`src/rtl/airi5c_wb_sequencer_pkg.sv`:
```
// Shared write-back control constants for the AIRI5C pipeline: data width,
// write-back source codes and load-type codes.
package airi5c_wb_sequencer_pkg;

  localparam int XPR_LEN = 32;

  // Write-back source select
  localparam int          WB_SRC_WIDTH = 2;
  localparam logic [1:0]  WB_SRC_ALU   = 2'd0;
  localparam logic [1:0]  WB_SRC_MEM   = 2'd1;
  localparam logic [1:0]  WB_SRC_CSR   = 2'd2;
  localparam logic [1:0]  WB_SRC_PCPI  = 2'd3;

  // Load types (funct3-style encoding)
  localparam int          MEM_TYPE_WIDTH = 3;
  localparam logic [2:0]  MT_B  = 3'd0;
  localparam logic [2:0]  MT_H  = 3'd1;
  localparam logic [2:0]  MT_W  = 3'd2;
  localparam logic [2:0]  MT_BU = 3'd4;
  localparam logic [2:0]  MT_HU = 3'd5;

endpackage

```
`src/rtl/airi5c_wb_sequencer_if.sv`:
```
// Write-back stage bundle: WB pipeline register contents, result sources,
// data-memory load response, and register-file write port.
interface airi5c_wb_sequencer_if;
  import airi5c_wb_sequencer_pkg::*;

  logic                      wb_valid_i;
  logic                      wb_we_i;
  logic [4:0]                wb_rd_i;
  logic [WB_SRC_WIDTH-1:0]   wb_src_i;
  logic [XPR_LEN-1:0]        alu_out_i;
  logic [XPR_LEN-1:0]        csr_rdata_i;
  logic [XPR_LEN-1:0]        pcpi_rd_i;
  logic [XPR_LEN-1:0]        pcpi_rd2_i;
  logic                      pcpi_use_rd64_i;
  logic [MEM_TYPE_WIDTH-1:0] dmem_type_i;
  logic [XPR_LEN-1:0]        dmem_rdata_i;
  logic                      dmem_ready_i;
  logic                      dmem_err_i;
  logic                      flush_i;
  logic                      stall_WB_o;
  logic                      rf_we_o;
  logic [4:0]                rf_waddr_o;
  logic [XPR_LEN-1:0]        rf_wdata_o;
  logic                      load_err_o;

  // Sequencer side
  modport slave (
    input  wb_valid_i, wb_we_i, wb_rd_i, wb_src_i, alu_out_i, csr_rdata_i,
           pcpi_rd_i, pcpi_rd2_i, pcpi_use_rd64_i, dmem_type_i, dmem_rdata_i,
           dmem_ready_i, dmem_err_i, flush_i,
    output stall_WB_o, rf_we_o, rf_waddr_o, rf_wdata_o, load_err_o
  );

  // Pipeline / environment side
  modport master (
    output wb_valid_i, wb_we_i, wb_rd_i, wb_src_i, alu_out_i, csr_rdata_i,
           pcpi_rd_i, pcpi_rd2_i, pcpi_use_rd64_i, dmem_type_i, dmem_rdata_i,
           dmem_ready_i, dmem_err_i, flush_i,
    input  stall_WB_o, rf_we_o, rf_waddr_o, rf_wdata_o, load_err_o
  );

endinterface

```
`src/rtl/airi5c_load_align.sv`:
```
// Load data alignment: shifts the raw memory word down by the byte offset
// and sign- or zero-extends according to the load type. Purely combinational.
module airi5c_load_align
  import airi5c_wb_sequencer_pkg::*;
(
  input  logic [1:0]                offset_i,
  input  logic [MEM_TYPE_WIDTH-1:0] type_i,
  input  logic [XPR_LEN-1:0]        rdata_i,
  output logic [XPR_LEN-1:0]        data_o
);

  logic [XPR_LEN-1:0] shifted;

  assign shifted = rdata_i >> {offset_i, 3'b000};

  // Extend the addressed byte/halfword to full width
  always_comb begin
    // NOTE: every case arm assigns data_o and the default covers the rest, so no latch is inferred.
    case (type_i)
      MT_B:    data_o = {{24{shifted[7]}}, shifted[7:0]};
      MT_H:    data_o = {{16{shifted[15]}}, shifted[15:0]};
      MT_BU:   data_o = {24'd0, shifted[7:0]};
      MT_HU:   data_o = {16'd0, shifted[15:0]};
      default: data_o = shifted;
    endcase
  end

endmodule

```
`src/rtl/airi5c_wb_sequencer.sv`:
```
// AIRI5C write-back sequencer: owns the single register-file write port,
// selects the write-back source, waits for load responses and sequences
// 64-bit PCPI results over two cycles.
// Optional feature macro: AIRI5C_WB_RD64_EN (two-cycle 64-bit PCPI write-back).
module airi5c_wb_sequencer
  import airi5c_wb_sequencer_pkg::*;
(
  input  logic                 clk_i,
  input  logic                 rst_ni,
  airi5c_wb_sequencer_if.slave bus
);

  localparam logic [1:0] S_IDLE     = 2'd0;
  localparam logic [1:0] S_MEM_WAIT = 2'd1;
`ifdef AIRI5C_WB_RD64_EN
  localparam logic [1:0] S_RD64_HI  = 2'd2;
`endif

  logic [1:0]         state_q, state_d;
  logic               drop_q, drop_d;
  logic               live;
  logic [XPR_LEN-1:0] load_data;
  logic               stall, we, err;
  logic [4:0]         waddr;
  logic [XPR_LEN-1:0] wdata;

  assign live = bus.wb_valid_i & bus.wb_we_i;

  airi5c_load_align u_load_align (
    .offset_i (bus.alu_out_i[1:0]),
    .type_i   (bus.dmem_type_i),
    .rdata_i  (bus.dmem_rdata_i),
    .data_o   (load_data)
  );

`ifndef AIRI5C_WB_RD64_EN
  // The high PCPI half is only meaningful when 64-bit write-back is built in.
  logic unused_rd64;
  assign unused_rd64 = bus.pcpi_use_rd64_i ^ (^bus.pcpi_rd2_i);
`endif

  // Next-state and write-port decode
  always_comb begin
    state_d = state_q;
    drop_d  = drop_q;
    stall   = 1'b0;
    we      = 1'b0;
    err     = 1'b0;
    waddr   = '0;
    wdata   = '0;

    case (state_q)
      S_IDLE: begin
        drop_d = 1'b0;
        if (live && !bus.flush_i) begin
          waddr = bus.wb_rd_i;
          case (bus.wb_src_i)
            WB_SRC_MEM: begin
              if (bus.dmem_ready_i) begin
                err   = bus.dmem_err_i;
                we    = ~bus.dmem_err_i;
                wdata = load_data;
              end else begin
                stall   = 1'b1;
                state_d = S_MEM_WAIT;
              end
            end
            WB_SRC_CSR: begin
              we    = 1'b1;
              wdata = bus.csr_rdata_i;
            end
            WB_SRC_PCPI: begin
              we    = 1'b1;
              wdata = bus.pcpi_rd_i;
`ifdef AIRI5C_WB_RD64_EN
              if (bus.pcpi_use_rd64_i) begin
                stall   = 1'b1;
                state_d = S_RD64_HI;
              end
`endif
            end
            default: begin
              we    = 1'b1;
              wdata = bus.alu_out_i;
            end
          endcase
        end
      end

      S_MEM_WAIT: begin
        // A flushed load still has to swallow its bus response.
        if (bus.dmem_ready_i) begin
          state_d = S_IDLE;
          drop_d  = 1'b0;
          if (!drop_q && !bus.flush_i) begin
            waddr = bus.wb_rd_i;
            err   = bus.dmem_err_i;
            we    = ~bus.dmem_err_i;
            wdata = load_data;
          end
        end else begin
          stall = 1'b1;
          if (bus.flush_i) drop_d = 1'b1;
        end
      end

`ifdef AIRI5C_WB_RD64_EN
      S_RD64_HI: begin
        state_d = S_IDLE;
        if (!bus.flush_i) begin
          we    = 1'b1;
          waddr = bus.wb_rd_i + 5'd1;
          wdata = bus.pcpi_rd2_i;
        end
      end
`endif

      default: state_d = S_IDLE;
    endcase
  end

  // Outputs are forced quiet while reset is held; writes to x0 never happen
  assign bus.stall_WB_o = rst_ni & stall;
  assign bus.rf_we_o    = rst_ni & we & (waddr != 5'd0);
  assign bus.rf_waddr_o = rst_ni ? waddr : '0;
  assign bus.rf_wdata_o = rst_ni ? wdata : '0;
  assign bus.load_err_o = rst_ni & err;

  // State and drop flag registers
  always_ff @(posedge clk_i or negedge rst_ni) begin
    // NOTE: async reset clears only the control state; the data path holds no registers to reset.
    if (!rst_ni) begin
      state_q <= S_IDLE;
      drop_q  <= 1'b0;
    end else begin
      // NOTE: sequential state uses non-blocking assignments so all registers update together.
      state_q <= state_d;
      drop_q  <= drop_d;
    end
  end

endmodule

```
`src/flat_wrapper.sv`:
```
// flat-port wrapper written by rule: the top's interface ports become plain ports
module airi5c_wb_sequencer_flat import airi5c_wb_sequencer_pkg::*;
  (clk_i, rst_ni, bus_wb_valid_i, bus_wb_we_i, bus_wb_rd_i, bus_wb_src_i, bus_alu_out_i, bus_csr_rdata_i, bus_pcpi_rd_i, bus_pcpi_rd2_i, bus_pcpi_use_rd64_i, bus_dmem_type_i, bus_dmem_rdata_i, bus_dmem_ready_i, bus_dmem_err_i, bus_flush_i, bus_stall_WB_o, bus_rf_we_o, bus_rf_waddr_o, bus_rf_wdata_o, bus_load_err_o);
  airi5c_wb_sequencer_if bus_i ();
  input  logic clk_i;
  input  logic rst_ni;
  input wire logic [$bits(bus_i.wb_valid_i)-1:0] bus_wb_valid_i;
  input wire logic [$bits(bus_i.wb_we_i)-1:0] bus_wb_we_i;
  input wire logic [$bits(bus_i.wb_rd_i)-1:0] bus_wb_rd_i;
  input wire logic [$bits(bus_i.wb_src_i)-1:0] bus_wb_src_i;
  input wire logic [$bits(bus_i.alu_out_i)-1:0] bus_alu_out_i;
  input wire logic [$bits(bus_i.csr_rdata_i)-1:0] bus_csr_rdata_i;
  input wire logic [$bits(bus_i.pcpi_rd_i)-1:0] bus_pcpi_rd_i;
  input wire logic [$bits(bus_i.pcpi_rd2_i)-1:0] bus_pcpi_rd2_i;
  input wire logic [$bits(bus_i.pcpi_use_rd64_i)-1:0] bus_pcpi_use_rd64_i;
  input wire logic [$bits(bus_i.dmem_type_i)-1:0] bus_dmem_type_i;
  input wire logic [$bits(bus_i.dmem_rdata_i)-1:0] bus_dmem_rdata_i;
  input wire logic [$bits(bus_i.dmem_ready_i)-1:0] bus_dmem_ready_i;
  input wire logic [$bits(bus_i.dmem_err_i)-1:0] bus_dmem_err_i;
  input wire logic [$bits(bus_i.flush_i)-1:0] bus_flush_i;
  output wire logic [$bits(bus_i.stall_WB_o)-1:0] bus_stall_WB_o;
  output wire logic [$bits(bus_i.rf_we_o)-1:0] bus_rf_we_o;
  output wire logic [$bits(bus_i.rf_waddr_o)-1:0] bus_rf_waddr_o;
  output wire logic [$bits(bus_i.rf_wdata_o)-1:0] bus_rf_wdata_o;
  output wire logic [$bits(bus_i.load_err_o)-1:0] bus_load_err_o;
  assign bus_i.wb_valid_i = bus_wb_valid_i;
  assign bus_i.wb_we_i = bus_wb_we_i;
  assign bus_i.wb_rd_i = bus_wb_rd_i;
  assign bus_i.wb_src_i = bus_wb_src_i;
  assign bus_i.alu_out_i = bus_alu_out_i;
  assign bus_i.csr_rdata_i = bus_csr_rdata_i;
  assign bus_i.pcpi_rd_i = bus_pcpi_rd_i;
  assign bus_i.pcpi_rd2_i = bus_pcpi_rd2_i;
  assign bus_i.pcpi_use_rd64_i = bus_pcpi_use_rd64_i;
  assign bus_i.dmem_type_i = bus_dmem_type_i;
  assign bus_i.dmem_rdata_i = bus_dmem_rdata_i;
  assign bus_i.dmem_ready_i = bus_dmem_ready_i;
  assign bus_i.dmem_err_i = bus_dmem_err_i;
  assign bus_i.flush_i = bus_flush_i;
  assign bus_stall_WB_o = bus_i.stall_WB_o;
  assign bus_rf_we_o = bus_i.rf_we_o;
  assign bus_rf_waddr_o = bus_i.rf_waddr_o;
  assign bus_rf_wdata_o = bus_i.rf_wdata_o;
  assign bus_load_err_o = bus_i.load_err_o;
  airi5c_wb_sequencer u_core (.clk_i(clk_i), .rst_ni(rst_ni), .bus(bus_i));
endmodule
```
`config.mk`:
```
export PLATFORM = asap7
export DESIGN_NAME = airi5c_wb_sequencer_flat
export DESIGN_NICKNAME = d
export VERILOG_FILES = /design/src/rtl/airi5c_wb_sequencer_pkg.sv /design/src/rtl/airi5c_wb_sequencer_if.sv /design/src/rtl/airi5c_load_align.sv /design/src/rtl/airi5c_wb_sequencer.sv /design/src/flat_wrapper.sv
export SDC_FILE = /design/constraint.sdc
export NUM_CORES = 1
export LEC_CHECK = 0
export ABC_AREA = 1
export BUFFER_PORTS_ARGS = -buffer_cell BUFx2_ASAP7_75t_R
export CORE_ASPECT_RATIO = 1.75
export CORE_MARGIN = 1
export CORE_UTILIZATION = 30
export CORNER = WC
export CTS_BUF_LIST = BUFx8_ASAP7_75t_R
export CTS_CLUSTER_DIAMETER = 20
export CTS_CLUSTER_SIZE = 28
export DETAILED_ROUTE_END_ITERATION = 12
export GPL_ROUTABILITY_DRIVEN = 0
export PLACE_DENSITY = 0.67
export SLEW_MARGIN = 20
export SYNTH_ARGS = -nofsm -noshare
export SYNTH_HDL_FRONTEND = slang
export SYNTH_SLANG_ARGS = --single-unit
```
`constraint.sdc`:
```
# times in ps, capacitances in fF
create_clock -name clk_i -period 620 [get_ports clk_i]
set_input_delay 124 -clock clk_i [delete_from_list [all_inputs] [get_ports clk_i]]
set_output_delay 124 -clock clk_i [all_outputs]
set_load 1 [all_outputs]
```
# Yosys cells after proc, flatten, opt, wreduce, memory -nomap -nowiden
# Index checks and enable logic that the tools add are counted.
# W data, S select, Z words.
totals:
  regBits: 3
  wordCells: 68
  inputBits: 178
  out_inout_bits: 40
op_classes:
  muxes: 37
  n_bitwise: 6
  eq_ne: 12
  n_reduce_logical: 10
  n_shift: 1
ops:
  columns: ["cell", "count"]
  rows:
  - ["$mux W32", 5]
  - ["$pmux W32 S4", 1]
  - ["$pmux W32 S3", 1]
  - ["$pmux W32 S2", 1]
  - ["$shr A32 B5 Y32", 1]
  - ["$mux W5", 4]
  - ["$mux W1", 15]
  - ["$pmux W5 S2", 1]
  - ["$mux W2", 4]
  - ["$pmux W1 S2", 4]
  - ["$eq A3 B3 Y1 const B", 2]
  - ["$ne A2 B2 Y1 const B", 3]
  - ["$and A1 B1 Y1", 5]
  - ["$reduce_bool A5 Y1", 1]
  - ["$eq A2 B1 Y1 const B", 2]
  - ["$eq A2 B2 Y1 const B", 2]
  - ["$pmux W2 S2", 1]
  - ["$reduce_and A4 Y1", 1]
  - ["$eq A3 B1 Y1 const B", 1]
  - ["$logic_not A3 Y1", 1]
  - ["$ne A3 B3 Y1 const B", 1]
  - ["$logic_and A1 B1 Y1", 2]
  - ["$logic_not A1 Y1", 2]
  - ["$logic_not A2 Y1", 1]
  - ["other kinds (4)", 4]

# Depth between registers and ports, before layout
# Gate-level depths: netlist of the first run.
logic_depth:
  ltp_word: 7
  mapped_depth: 10
  ltp_nobuf: 8

# Cells and area by module
# A second synthesis of the first run with hierarchy kept.
hier_totals:
  cells_unflattened: 524
  hier_area_um2: 53.786
modules_own_cells:
  columns: ["module", "area_per_inst_um2", "seq_area_each_um2", "instances", "cells_each"]
  rows:
  - ["airi5c_wb_sequencer", 35.036, 0.758, 1, 361]
  - ["airi5c_load_align", 18.750, 0.000, 1, 163]

# Worst setup path after synthesis of the first run
# OpenSTA, ideal clock, no wires.
synth_timing:
  path_kind: "input-to-output"
  start: "input bus_alu_out_i[1]"
  end: "output bus_rf_wdata_o[24]"
  arrival_time_ps: 412.4
  required_time_ps: 496.0
  setup_slack_ps: 83.6
  stages: 8
  n_path_buf: 1
  cell_sequence: "BUFx6f > INVx5 > OAI21x1 > AOI21x1 > NOR2x2 > INVx6 > AOI21x1 > OAI21x1"
synth_between:
  elab_chain_len: 7
  word_cells_on_any_way: 9
  classes_between: "shift (1); mux (8)"
synth_lines:
  columns: ["item", "line_no", "source"]
  rows:
  - ["from (decl)", "flat_wrapper.sv:11", "input wire logic [$bits(bus_i.alu_out_i)-1:0] bus_alu_out_i;"]
  - ["$shr A32 B5 Y32 *", "airi5c_load_align.sv:14", "assign shifted = rdata_i >> {offset_i, 3'b000};"]
  - ["$pmux W32 S4 *", "airi5c_load_align.sv:19", "case (type_i)"]
  - ["$mux W32", "airi5c_wb_sequencer.sv:59", "if (bus.dmem_ready_i) begin"]
  - ["$pmux W32 S3", "airi5c_wb_sequencer.sv:57", "case (bus.wb_src_i)"]
  - ["$mux W32", "airi5c_wb_sequencer.sv:55", "if (live && !bus.flush_i) begin"]
  - ["$pmux W32 S2 *", "airi5c_wb_sequencer.sv:52", "case (state_q)"]
  - ["$mux W32 *", "airi5c_wb_sequencer.sv:126", "assign bus.rf_wdata_o = rst_ni ? wdata : '0;"]
  - ["to (decl)", "flat_wrapper.sv:24", "output wire logic [$bits(bus_i.rf_wdata_o)-1:0] bus_rf_wdata_o;"]
# Every way passes the cells marked *; elsewhere a longest branch is shown, timed or not.

# Worst setup path after layout of the first run
layout_timing:
  start: "register u_core.state_q[0]"
  end: "output bus_rf_wdata_o[24]"
layout_between:
  elab_chain_len: 3
  word_cells_on_any_way: 4
  classes_between: "eq/ne (1); mux (2); reduce/logical (1)"
layout_lines:
  columns: ["item", "line_no", "source"]
  rows:
  - ["from (decl)", "airi5c_wb_sequencer.sv:19", "logic [1:0] state_q, state_d;"]
  - ["from (signal assigned)", "airi5c_wb_sequencer.sv:137", "state_q <= state_d;"]
  - ["$eq A2 B1 Y1 / $logic_not A2 Y1 (equally long branches)", "airi5c_wb_sequencer.sv:52", null]
  - ["$pmux W32 S2 *", "airi5c_wb_sequencer.sv:52", null]
  - ["$mux W32 *", "airi5c_wb_sequencer.sv:126", null]
# Marked as above.

==> impl_metrics.json, run 1 <==
{
  "path_buf_inv": 3,
  "timing.max_slew.rel_slack_pct": 50.6,
  "dp_cells": 684,
  "clock_tree.root_cell": "BUFx8",
  "drtAntennaViolNets": 0,
  "grt_pass1_vias": 4473,
  "maxSlewViolCount": 0,
  "cts.htree.levels": 1,
  "synth-adder-area-share_pct": 0,
  "power.switching_mw": 0.0302,
  "ys_seq_area_share_pct": 2.02,
  "crit_chain": "INVx1, AO21x1, AND4x2, NAND2x1, BUFx5, OAI21x1, BUFx2",
  "netSwitchingFraction_pct": 42.2,
  "final_hold_vios": 0,
  "cts.path.max_buffers": 2,
  "area.growth.synth_to_final_pct": 44.7,
  "drt_first_pass_iters": 4,
  "synthSimpleGateAreaFrac_pct": 33.5,
  "grt_pass1_wl_mm": 2.08,
  "synth_cells": 396,
  "cts_tree": "built",
  "arrival_ps": 477,
  "grt-ovfl-total": 0,
  "final_min_period_over_clock_period_pct": 97.0,
  "clock_transition_at_the_registers_of_the_reported_paths_ps": 12,
  "number_of_fill_cells": 699,
  "start_util_pct": 30.6,
  "maxCapViolations": 0,
  "register_to_register_setup_slack_ps": 325,
  "clock-skew-final_ps": 0.482,
  "hpwl_mm": 1.21,
  "powerDensity_nw_per_um2": 1320,
  "synth_comb_area_leader": "compound AO/OA/AOI/OAI gates",
  "synth_warnings": 1,
  "post_route_design_area_um2": 54.4,
  "route.detailed.drc": 0,
  "cp_slowest_stage_delay_ps": 116,
  "post_synth_xor_area_fraction_pct": 0,
  "power.internal_mw": 0.0408,
  "max_freq_mhz": 1660,
  "worstSetupEndpointType": "primary output",
  "detail_route.iter0.violations": 82,
  "r2r-end": "u_core.state_q[0]",
  "floorplan.die_area_um2": 176,
  "fraction_of_the_mapped_netlist_area_in_compound_gates_pct": 53.3,
  "core-area_um2": 123,
  "instances_no_fill": 688,
  "globalRouteTotalUtil_pct": 9.16,
  "die-width_um": 10.5,
  "pwr-share-seq_pct": 2.4,
  "p_clk_share_pct": 20.5,
  "via_count": 4338,
  "run_status": "complete, no violations",
  "tritoncts.num_buffers": 3,
  "vdd_ir_drop_max_uv": 498,
  "static-leakage-power_nw": 669,
  "shortest_period_the_worst_path_allows_ps": 601,
  "setup_total_negative_slack_ps": 0,
  "criticalPathCategory": "reg -> out",
  "setup_repair_after_global_routing_missed_its_margin": "false",
  "setup_viol_count_final": 0,
  "cts_num_sinks": 2,
  "placementRows": 54,
  "io_pins": 218,
  "antennaDiodeCount": 0,
  "synth_cell_types": 30,
  "grt_max_degree": 21,
  "mappedNetlistArea_um2": 37.6,
  "clkLatencyLatePin_ps": 56,
  "avgViaCountPerCell": 6.31,
  "ys_ff_latch": 2,
  "io_buffer_count": 184,
  "fraction_of_final_layout_cells_with_drive_strength_greater_than_1_pct": 45.0,
  "worstSetupStartpoint": "u_core.state_q[0]",
  "syn-mean-instance-area_um2": 0.0950,
  "tightest_slew_ps": 158,
  "die_h_um": 16.8,
  "worst_path_dominant_cell_family": "buffers and inverters",
  "timing.critical_path.required_ps": 496,
  "multi_input_comb_area_um2": 32.6,
  "holdCritPathClass": "in -> async",
  "timing.critical_path.from_type": "register",
  "routed_wire_length_per_instance_um": 1.97,
  "drt-total-wl_mm": 1.35,
  "critical_path.reg2reg.startpoint": "u_core.state_q[0]",
  "timing.critical_path.fanout_max": 20,
  "sequential_cell_area_um2": 0.758,
  "worst_r2r_path_depth": 3,
  "dpl_cell_area_um2": 53.8,
  "cpMaxStageDelayCell": "DFFASRHQNx1",
  "fin_nets": 760,
  "combinationalPowerShare_pct": 77.1
}
## per-stage QoR
stage	power (mW)	hold WS, ps	setup WS (ps)	utilization, %
3_5_place_dp	0.0568	127	-16.7	43.8
5_1_grt	0.0749	78.4	1.93	44.3
2_1_floorplan	0.0381	95.8	83.6	-
3_3_place_gp	0.0562	124	-10.2	43.8
4_1_cts	0.0717	77.2	0.169	44.3
6_report	0.0717	78.4	18.6	44.3
## cells in the final DEF, fill, tap and decap left out, types with 2 or more instances in the layout
master         n
AO22x1        13
AND4x1         4
AND3x1         8
BUFx3          5
NOR2x2         2
BUFx2        199
BUFx8          3
DFFASRHQNx1    2
OAI21x1       58
AOI211x1       2
OR2x2          5
OR4x1          5
AND2x2        19
NAND2x1       47
OA21x2        21
OAI22x1        2
OR3x1          5
AO221x1        4
NOR2x1        40
INVx1         44
TIEHIx1        2
AOI21x1       31
AO21x1        50
## state kept, by name (all words and copies together), names as in the netlist
| register | count |
|---|---|
| u_core.drop_q | 1 |
| u_core.state_q | 1 |
## power by group through the flow
| stage | Combinational [mW] | Clock [mW] | Sequential, mW |
|---|---|---|---|
| floorplan | 0.0363 | 0 | 0.00175 |
| finish | 0.0552 | 0.0147 | 0.00173 |
| global route | 0.0580 | 0.0152 | 0.00173 |
| detailed placement | 0.0551 | 0 | 0.00176 |
| global placement | 0.0544 | 0 | 0.00176 |
| CTS | 0.0552 | 0.0147 | 0.00173 |
## area by class of cell
cell class | instances | share of cell area [%]
tie | 2 | 0.161
timing repair buffer | 205 | 27.7
tap | 108 | 5.79
clock buffer | 3 | 0.964
inverter | 47 | 4.10
multi-input combinational | 321 | 59.9
sequential | 2 | 1.39
## worst register-to-register path: stages (launching register included)
cell         delay [ps]
DFFASRHQNx1         116
INVx1                50
AO21x1               48
AND3x1               48
## repair_timing
action,CTS,global route
setup buffers,1,0
setup endpoints to repair,8,14
cloned,0,0
hold buffers,0,0
pin swaps,2,0
gates resized for setup,0,3
## kinds of logic after synthesis
family / after synthesis
AOI/OAI and AO/OA: 182
buffers and inverters: 72
DFF: 2
other: 1
and+or+nand+nor: 139
## Yosys cell counts
cell type	number	area [µm²]
AO21x1	50	4.37
BUFx3	2	0.175
NOR2x1	40	3.50
AND2x4	1	0.146
AND4x1	4	0.408
INVx6	1	0.117
AO22x1	13	1.71
AOI221x1	1	0.204
BUFx6f	2	0.292
AO221x1	4	0.583
OR4x1	5	0.510
AOI211x1	2	0.350
OR2x2	5	0.437
TIEHIx1	1	0.0437
NAND2x2	1	0.146
OR3x1	5	0.437
AND2x2	19	1.66
AND3x1	8	0.700
OR5x1	1	0.117
NOR2x2	2	0.292
NAND2x1	47	4.11
BUFx2	21	1.53
OA21x2	21	2.14
AND4x2	1	0.117
DFFASRHQNx1	2	0.758
INVx5	1	0.102
OAI21x1	58	6.77
AOI21x1	31	3.62
OAI22x1	2	0.292
INVx1	45	1.97
## routing by layer
layer	wire, µm	global-route usage [%]
M4	118	2.16
M2	410	16.7
M5	137	5.25
M3	687	20.1
M7	0	0
M6	0	0
## worst max path at each step
stage	slack, ps	end	cells after the start
global placement	-10	bus_rf_wdata_o[27]	9
finish	19	bus_rf_wdata_o[24]	7
global route	2	bus_rf_wdata_o[27]	10
floorplan	84	bus_rf_wdata_o[24]	8
CTS	0.2	bus_rf_wdata_o[27]	10
detailed placement	-17	bus_rf_wdata_o[27]	9
Power figures use the tool's default switching activity.
==> run 2: changes to the inputs <==
Settings changed: ABC_AREA 1 to 0, CAP_MARGIN set to 20, PLACE_DENSITY 0.67 to 0.68.
==> impl_metrics.json, run 2 <==
{
  "worstSetupPathDepth": 8,
  "ys_seq_area_share_pct": 2.21,
  "routed_wire_length_per_instance_um": 2.20,
  "worstSetupStartpoint": "bus_wb_src_i[0]",
  "core-area_um2": 113,
  "cpMaxStageDelayCell": "OR5x1",
  "drt_first_pass_iters": 3,
  "timing.critical_path.required_ps": 496,
  "grt_pass1_vias": 4131,
  "synth_warnings": 1,
  "antennaDiodeCount": 0,
  "cts.htree.levels": 1,
  "holdCritPathClass": "in -> reg",
  "io_pins": 218,
  "fin_nets": 686,
  "hpwl_mm": 1.15,
  "setup_viol_count_final": 0,
  "mostFrequentLayoutCell": "BUFx2",
  "critical_path.reg2reg.startpoint": "u_core.state_q[0]",
  "synth_top_area_cell": "AO21x1",
  "route.detailed.drc": 0,
  "maxSlewViolCount": 0,
  "maxCapViolations": 0,
  "tritoncts.num_buffers": 3,
  "via_count": 4179,
  "cts.path.max_buffers": 2,
  "shortest_period_the_worst_path_allows_ps": 598,
  "static-leakage-power_nw": 656,
  "setup_bufs_post_cts": 0,
  "hold_path_depth": 2,
  "die-width_um": 10.1,
  "fraction_of_final_layout_cells_with_drive_strength_greater_than_1_pct": 67.6,
  "cts_tree": "built",
  "grt-ovfl-total": 0,
  "clkLatencyLatePin_ps": 56,
  "cp_slowest_stage_delay_ps": 78,
  "worstSetupEndpointType": "primary output",
  "worst_setup_slack_after_layout_ps": 22.4,
  "timing.critical_path.fanout_max": 24,
  "criticalPathCategory": "in -> out",
  "placementRows": 52,
  "layout_common_cells": "BUFx2, AO21x1, AND2x2, OA21x2, AO22x1",
  "clock_transition_at_the_registers_of_the_reported_paths_ps": 12,
  "most_used_flip_flop_cell_after_synthesis": "DFFASRHQNx1",
  "die_h_um": 16.1,
  "place_ws_ps": 19.9,
  "clock-skew-final_ps": 0.454,
  "worst_path_dominant_cell_family": "buffers and inverters",
  "globalRouteTotalUtil_pct": 9.65,
  "grt_pass1_wl_mm": 2.01,
  "synth.top_cells.by_area": "AO21x1, AND2x2, OA21x2",
  "synth_async_sr_flop_share_pct": 100,
  "final_hold_vios": 0,
  "powerDensity_nw_per_um2": 1300,
  "holdBufCountCts": 0,
  "register_to_register_setup_slack_ps": 381,
  "sequential_cell_area_um2": 0.758,
  "clock_tree.root_cell": "BUFx8",
  "start_util_pct": 30.3,
  "synth.top_cells.by_count": "AO21x1, AND2x2, OA21x2",
  "final_min_period_over_clock_period_pct": 96.4,
  "most_frequent_cell_on_the_critical_path": "BUFx2",
  "max_freq_mhz": 1670,
  "cts_num_sinks": 2,
  "avgViaCountPerCell": 6.85,
  "floorplan.die_area_um2": 163,
  "io_buffer_count": 184,
  "netlist.area_leader.share_pct": 16.6,
  "tightest_slew_ps": 143,
  "r2r-end": "u_core.drop_q",
  "timing.max_slew.rel_slack_pct": 55.5,
  "timing.critical_path.from_type": "input pin",
  "arrival_ps": 474,
  "grt_max_degree": 36,
  "timing.critical_path.to": "bus_rf_wdata_o[2]",
  "vdd_ir_drop_max_uv": 341,
  "reg_top3": "u_core.drop_q (1), u_core.state_q (1)",
  "multi_input_comb_area_um2": 29.4,
  "setup_total_negative_slack_ps": 0,
  "synth_cell_types": 27,
  "number_of_fill_cells": 631,
  "cts_resized": 0,
  "drtAntennaViolNets": 0,
  "detail_route.iter0.violations": 117,
  "path_buf_inv": 4,
  "area.growth.synth_to_final_pct": 43.4,
  "synth_cells": 344,
  "syn-mean-instance-area_um2": 0.0996,
  "ys_ff_latch": 2,
  "worst_r2r_path_depth": 2,
  "crit_chain": "BUFx2, INVx4, OR5x1, AOI21x1, BUFx2, OA211x2, OA21x2, BUFx2",
  "setup_repair_after_global_routing_missed_its_margin": "false",
  "run_status": "complete, no violations",
  "synth.most_common_cell": "AO21x1",
  "mappedNetlistArea_um2": 34.2,
  "drt-total-wl_mm": 1.34
}
-- run 2: cell type report --
| class | count | share of cell area (%) |
|---|---|---|
| clock buffer | 3 | 1.07 |
| inverter | 14 | 1.42 |
| multi-input combinational | 286 | 59.8 |
| sequential | 2 | 1.54 |
| tap | 104 | 6.17 |
| tie | 2 | 0.178 |
| timing repair buffer | 199 | 29.8 |
-- run 2: cells by family (layout without fill, tap and decap cells) --
group	count (synthesis)	after routing	synth area share [%]
other cells	1	2	0.128
compound gates	202	202	63.7
buf+inv	55	216	11.9
flops	2	2	2.21
simple gates	84	84	22.1
-- run 2: worst min path at each step --
stage | from | to | slack, ps
after floorplan | u_core.state_q[0] | u_core.state_q[0] | 95
after global placement | u_core.state_q[0] | u_core.state_q[0] | 102
after detailed placement | u_core.state_q[0] | u_core.state_q[0] | 105
after CTS | bus_dmem_ready_i | u_core.state_q[0] | 94
after global routing | bus_dmem_ready_i | u_core.state_q[0] | 95
final | bus_dmem_ready_i | u_core.state_q[0] | 94
-- run 2: per-layer routing --
layer	routed length, µm	global-route usage [%]	share of wire [%]
M5	143	5.75	11
M2	435	18.6	32
M6	0	0	0
M4	127	3.05	9.5
M7	0	0	0
M3	634	19.6	47
-- run 2: power breakdown --
part | internal (mW) | leakage, nW | switching (mW)
combinational | 0.0267 | 642 | 0.0201
sequential | 0.00174 | 3.63 | 0.0000579
clock | 0.0127 | 9.90 | 0.00193
-- run 2: through the flow --
stage	util (%)	power, mW	area [µm²]	instances	hold WS [ps]
final	43.5	0.0639	49.1	610	93.9
after global placement	43.0	0.0486	48.6	607	102
after detailed placement	43.0	0.0490	48.6	607	105
after CTS	43.5	0.0639	49.1	610	93.8
after floorplan	-	0.0321	34.3	345	94.9
after global routing	43.5	0.0664	49.1	610	94.8
-- run 2: worst reg2reg max path, stage delays in order (launching register included) --
cell and delay, ps:
DFFASRHQNx1 112, INVx1 48, OA211x2 48
==> run 3: changes to the inputs <==
Settings changed: BUFFER_PORTS_ARGS -buffer_cell BUFx2_ASAP7_75t_R to -buffer_cell BUFx4_ASAP7_75t_R, GPL_TIMING_DRIVEN set to 0.
==> impl_metrics.json, run 3 (same netlist as run 2, synthesis figures left out) <==
{
  "run_status": "complete, no violations",
  "shortest_period_the_worst_path_allows_ps": 613,
  "timing.critical_path.from_type": "input pin",
  "powerDensity_nw_per_um2": 1300,
  "drt_first_pass_iters": 3,
  "worst_setup_slack_after_layout_ps": 7.33,
  "start_util_pct": 30.3,
  "layout_common_cells": "BUFx4, AO21x1, AND2x2, OA21x2, AO22x1",
  "setup_viol_count_final": 0,
  "final_min_period_over_clock_period_pct": 98.8,
  "io_pins": 218,
  "grt_max_degree": 11,
  "area.growth.synth_to_final_pct": 65.2,
  "final_hold_vios": 0,
  "worst_path_dominant_cell_family": "buffers and inverters",
  "crit_chain": "BUFx4, INVx1, BUFx2, BUFx2, AO21x1, OA211x2, OA21x2, OA21x2, BUFx4",
  "clock_transition_at_the_registers_of_the_reported_paths_ps": 12,
  "maxCapViolations": 0,
  "setup_repair_after_global_routing_missed_its_margin": "false",
  "detail_route.iter0.violations": 100,
  "timing.max_slew.rel_slack_pct": 65.0,
  "route.detailed.drc": 0,
  "criticalPathCategory": "in -> out",
  "max_freq_mhz": 1630,
  "wl_m3_um": 706,
  "cpMaxStageDelayCell": "OA211x2",
  "static-leakage-power_nw": 887,
  "via_count": 4334,
  "placementRows": 52,
  "worstSetupEndpointType": "primary output",
  "vdd_ir_drop_max_uv": 285,
  "core-area_um2": 113,
  "sequential_cell_area_um2": 0.758,
  "clock-skew-final_ps": 0.387,
  "die-width_um": 10.1,
  "m4RoutedLength_um": 163,
  "cts_tree": "built",
  "maxSlewViolCount": 0,
  "grt_pass1_wl_mm": 2.15,
  "floorplan.die_area_um2": 163,
  "reg_top3": "u_core.drop_q (1), u_core.state_q (1)",
  "holdCritPathClass": "in -> async",
  "mostFrequentLayoutCell": "BUFx4",
  "cts.htree.levels": 1,
  "fin_nets": 711,
  "arrival_ps": 489,
  "tightest_slew_ps": 112,
  "multi_input_comb_area_um2": 29.4,
  "highest_layer": "M5",
  "setup_total_negative_slack_ps": 0,
  "number_of_fill_cells": 659,
  "timing.critical_path.fanout_max": 10,
  "cts_num_sinks": 2,
  "cp_slowest_stage_delay_ps": 55,
  "avgViaCountPerCell": 6.83,
  "routed_wire_length_per_instance_um": 2.26,
  "cts_resized": 0,
  "place_ws_ps": 11.3,
  "detailed_routing_wirelength_on_m2_um": 419,
  "holdBufCountCts": 0,
  "die_h_um": 16.1,
  "antennaDiodeCount": 0,
  "timing.critical_path.required_ps": 496,
  "tritoncts.num_buffers": 3,
  "io_buffer_count": 182,
  "fraction_of_final_layout_cells_with_drive_strength_greater_than_1_pct": 68.9,
  "drt-total-wl_mm": 1.43,
  "drtAntennaViolNets": 0,
  "hpwl_mm": 1.27,
  "cts.path.max_buffers": 2,
  "grt-ovfl-total": 0,
  "path_buf_inv": 5,
  "clkLatencyLatePin_ps": 56,
  "grt_pass1_vias": 4406,
  "clock_tree.root_cell": "BUFx8",
  "globalRouteTotalUtil_pct": 10.4
}
==> run 3: final timing paths <==
| path | start | endpoint | slack, ps | cells past startpoint |
|---|---|---|---|---|
| min in group clk_i | bus_dmem_ready_i | u_core.state_q[0] | 97 | 2 |
| hold reg to reg | u_core.state_q[0] | u_core.state_q[0] | 108 | 1 |
| setup reg to reg | u_core.state_q[0] | u_core.drop_q | 355 | 3 |
| hold / removal | rst_ni | u_core.drop_q | 68 | 1 |
| max in group asynchronous | rst_ni | u_core.state_q[0] | 540 | 1 |
| setup / recovery | bus_alu_out_i[0] | bus_rf_wdata_o[14] | 7 | 9 |
==> run 3: layer usage <==
| layer | up-vias | GRT usage, % |
|---|---|---|
| M4 | 131 | 3.79 |
| M7 | - | 0 |
| M5 | 0 | 5.65 |
| M3 | 348 | 22.7 |
| M1 | 1679 | - |
| M2 | 2176 | 18.3 |
| M6 | 0 | 0 |
==> run 3: what timing repair did <==
action / in CTS / in global routing
endpoints found under the setup margin: 13 / 0
endpoints found under the hold margin: 0 / 0
setup buffers: 1 / 0
==> run 3: layout make-up <==
| class | count | area share, % |
|---|---|---|
| tie | 2 | 0.155 |
| tap | 104 | 5.36 |
| multi-input combinational | 286 | 51.9 |
| sequential | 2 | 1.34 |
| timing repair buffer | 183 | 33.1 |
| buffer | 41 | 5.98 |
| inverter | 14 | 1.21 |
| clock buffer | 3 | 0.928 |
==> run 3: power breakdown <==
part	leakage, nW	internal (mW)	switching [mW]
Combinational	873	0.0354	0.0207
Clock	9.90	0.0127	0.00199
Sequential	3.63	0.00174	0.0000599
Total	887	0.0499	0.0228
==> run 3: per-stage QoR <==
stage	utilization (%)	cell area [µm²]	total power, mW	cells	hold WS, ps
2_1_floorplan	-	34.3	0.0321	345	94.9
3_3_place_gp	49.5	55.9	0.0582	631	102
3_5_place_dp	49.5	55.9	0.0585	631	104
4_1_cts	50.1	56.6	0.0735	635	68.3
5_1_grt	50.1	56.6	0.0761	635	68.7
6_report	50.1	56.6	0.0736	635	68.1
==> run 3: worst register-to-register path: stages, from the launching register on <==
cell	delay [ps]
DFFASRHQNx1	113
INVx1	48
OA211x2	48
BUFx2	27
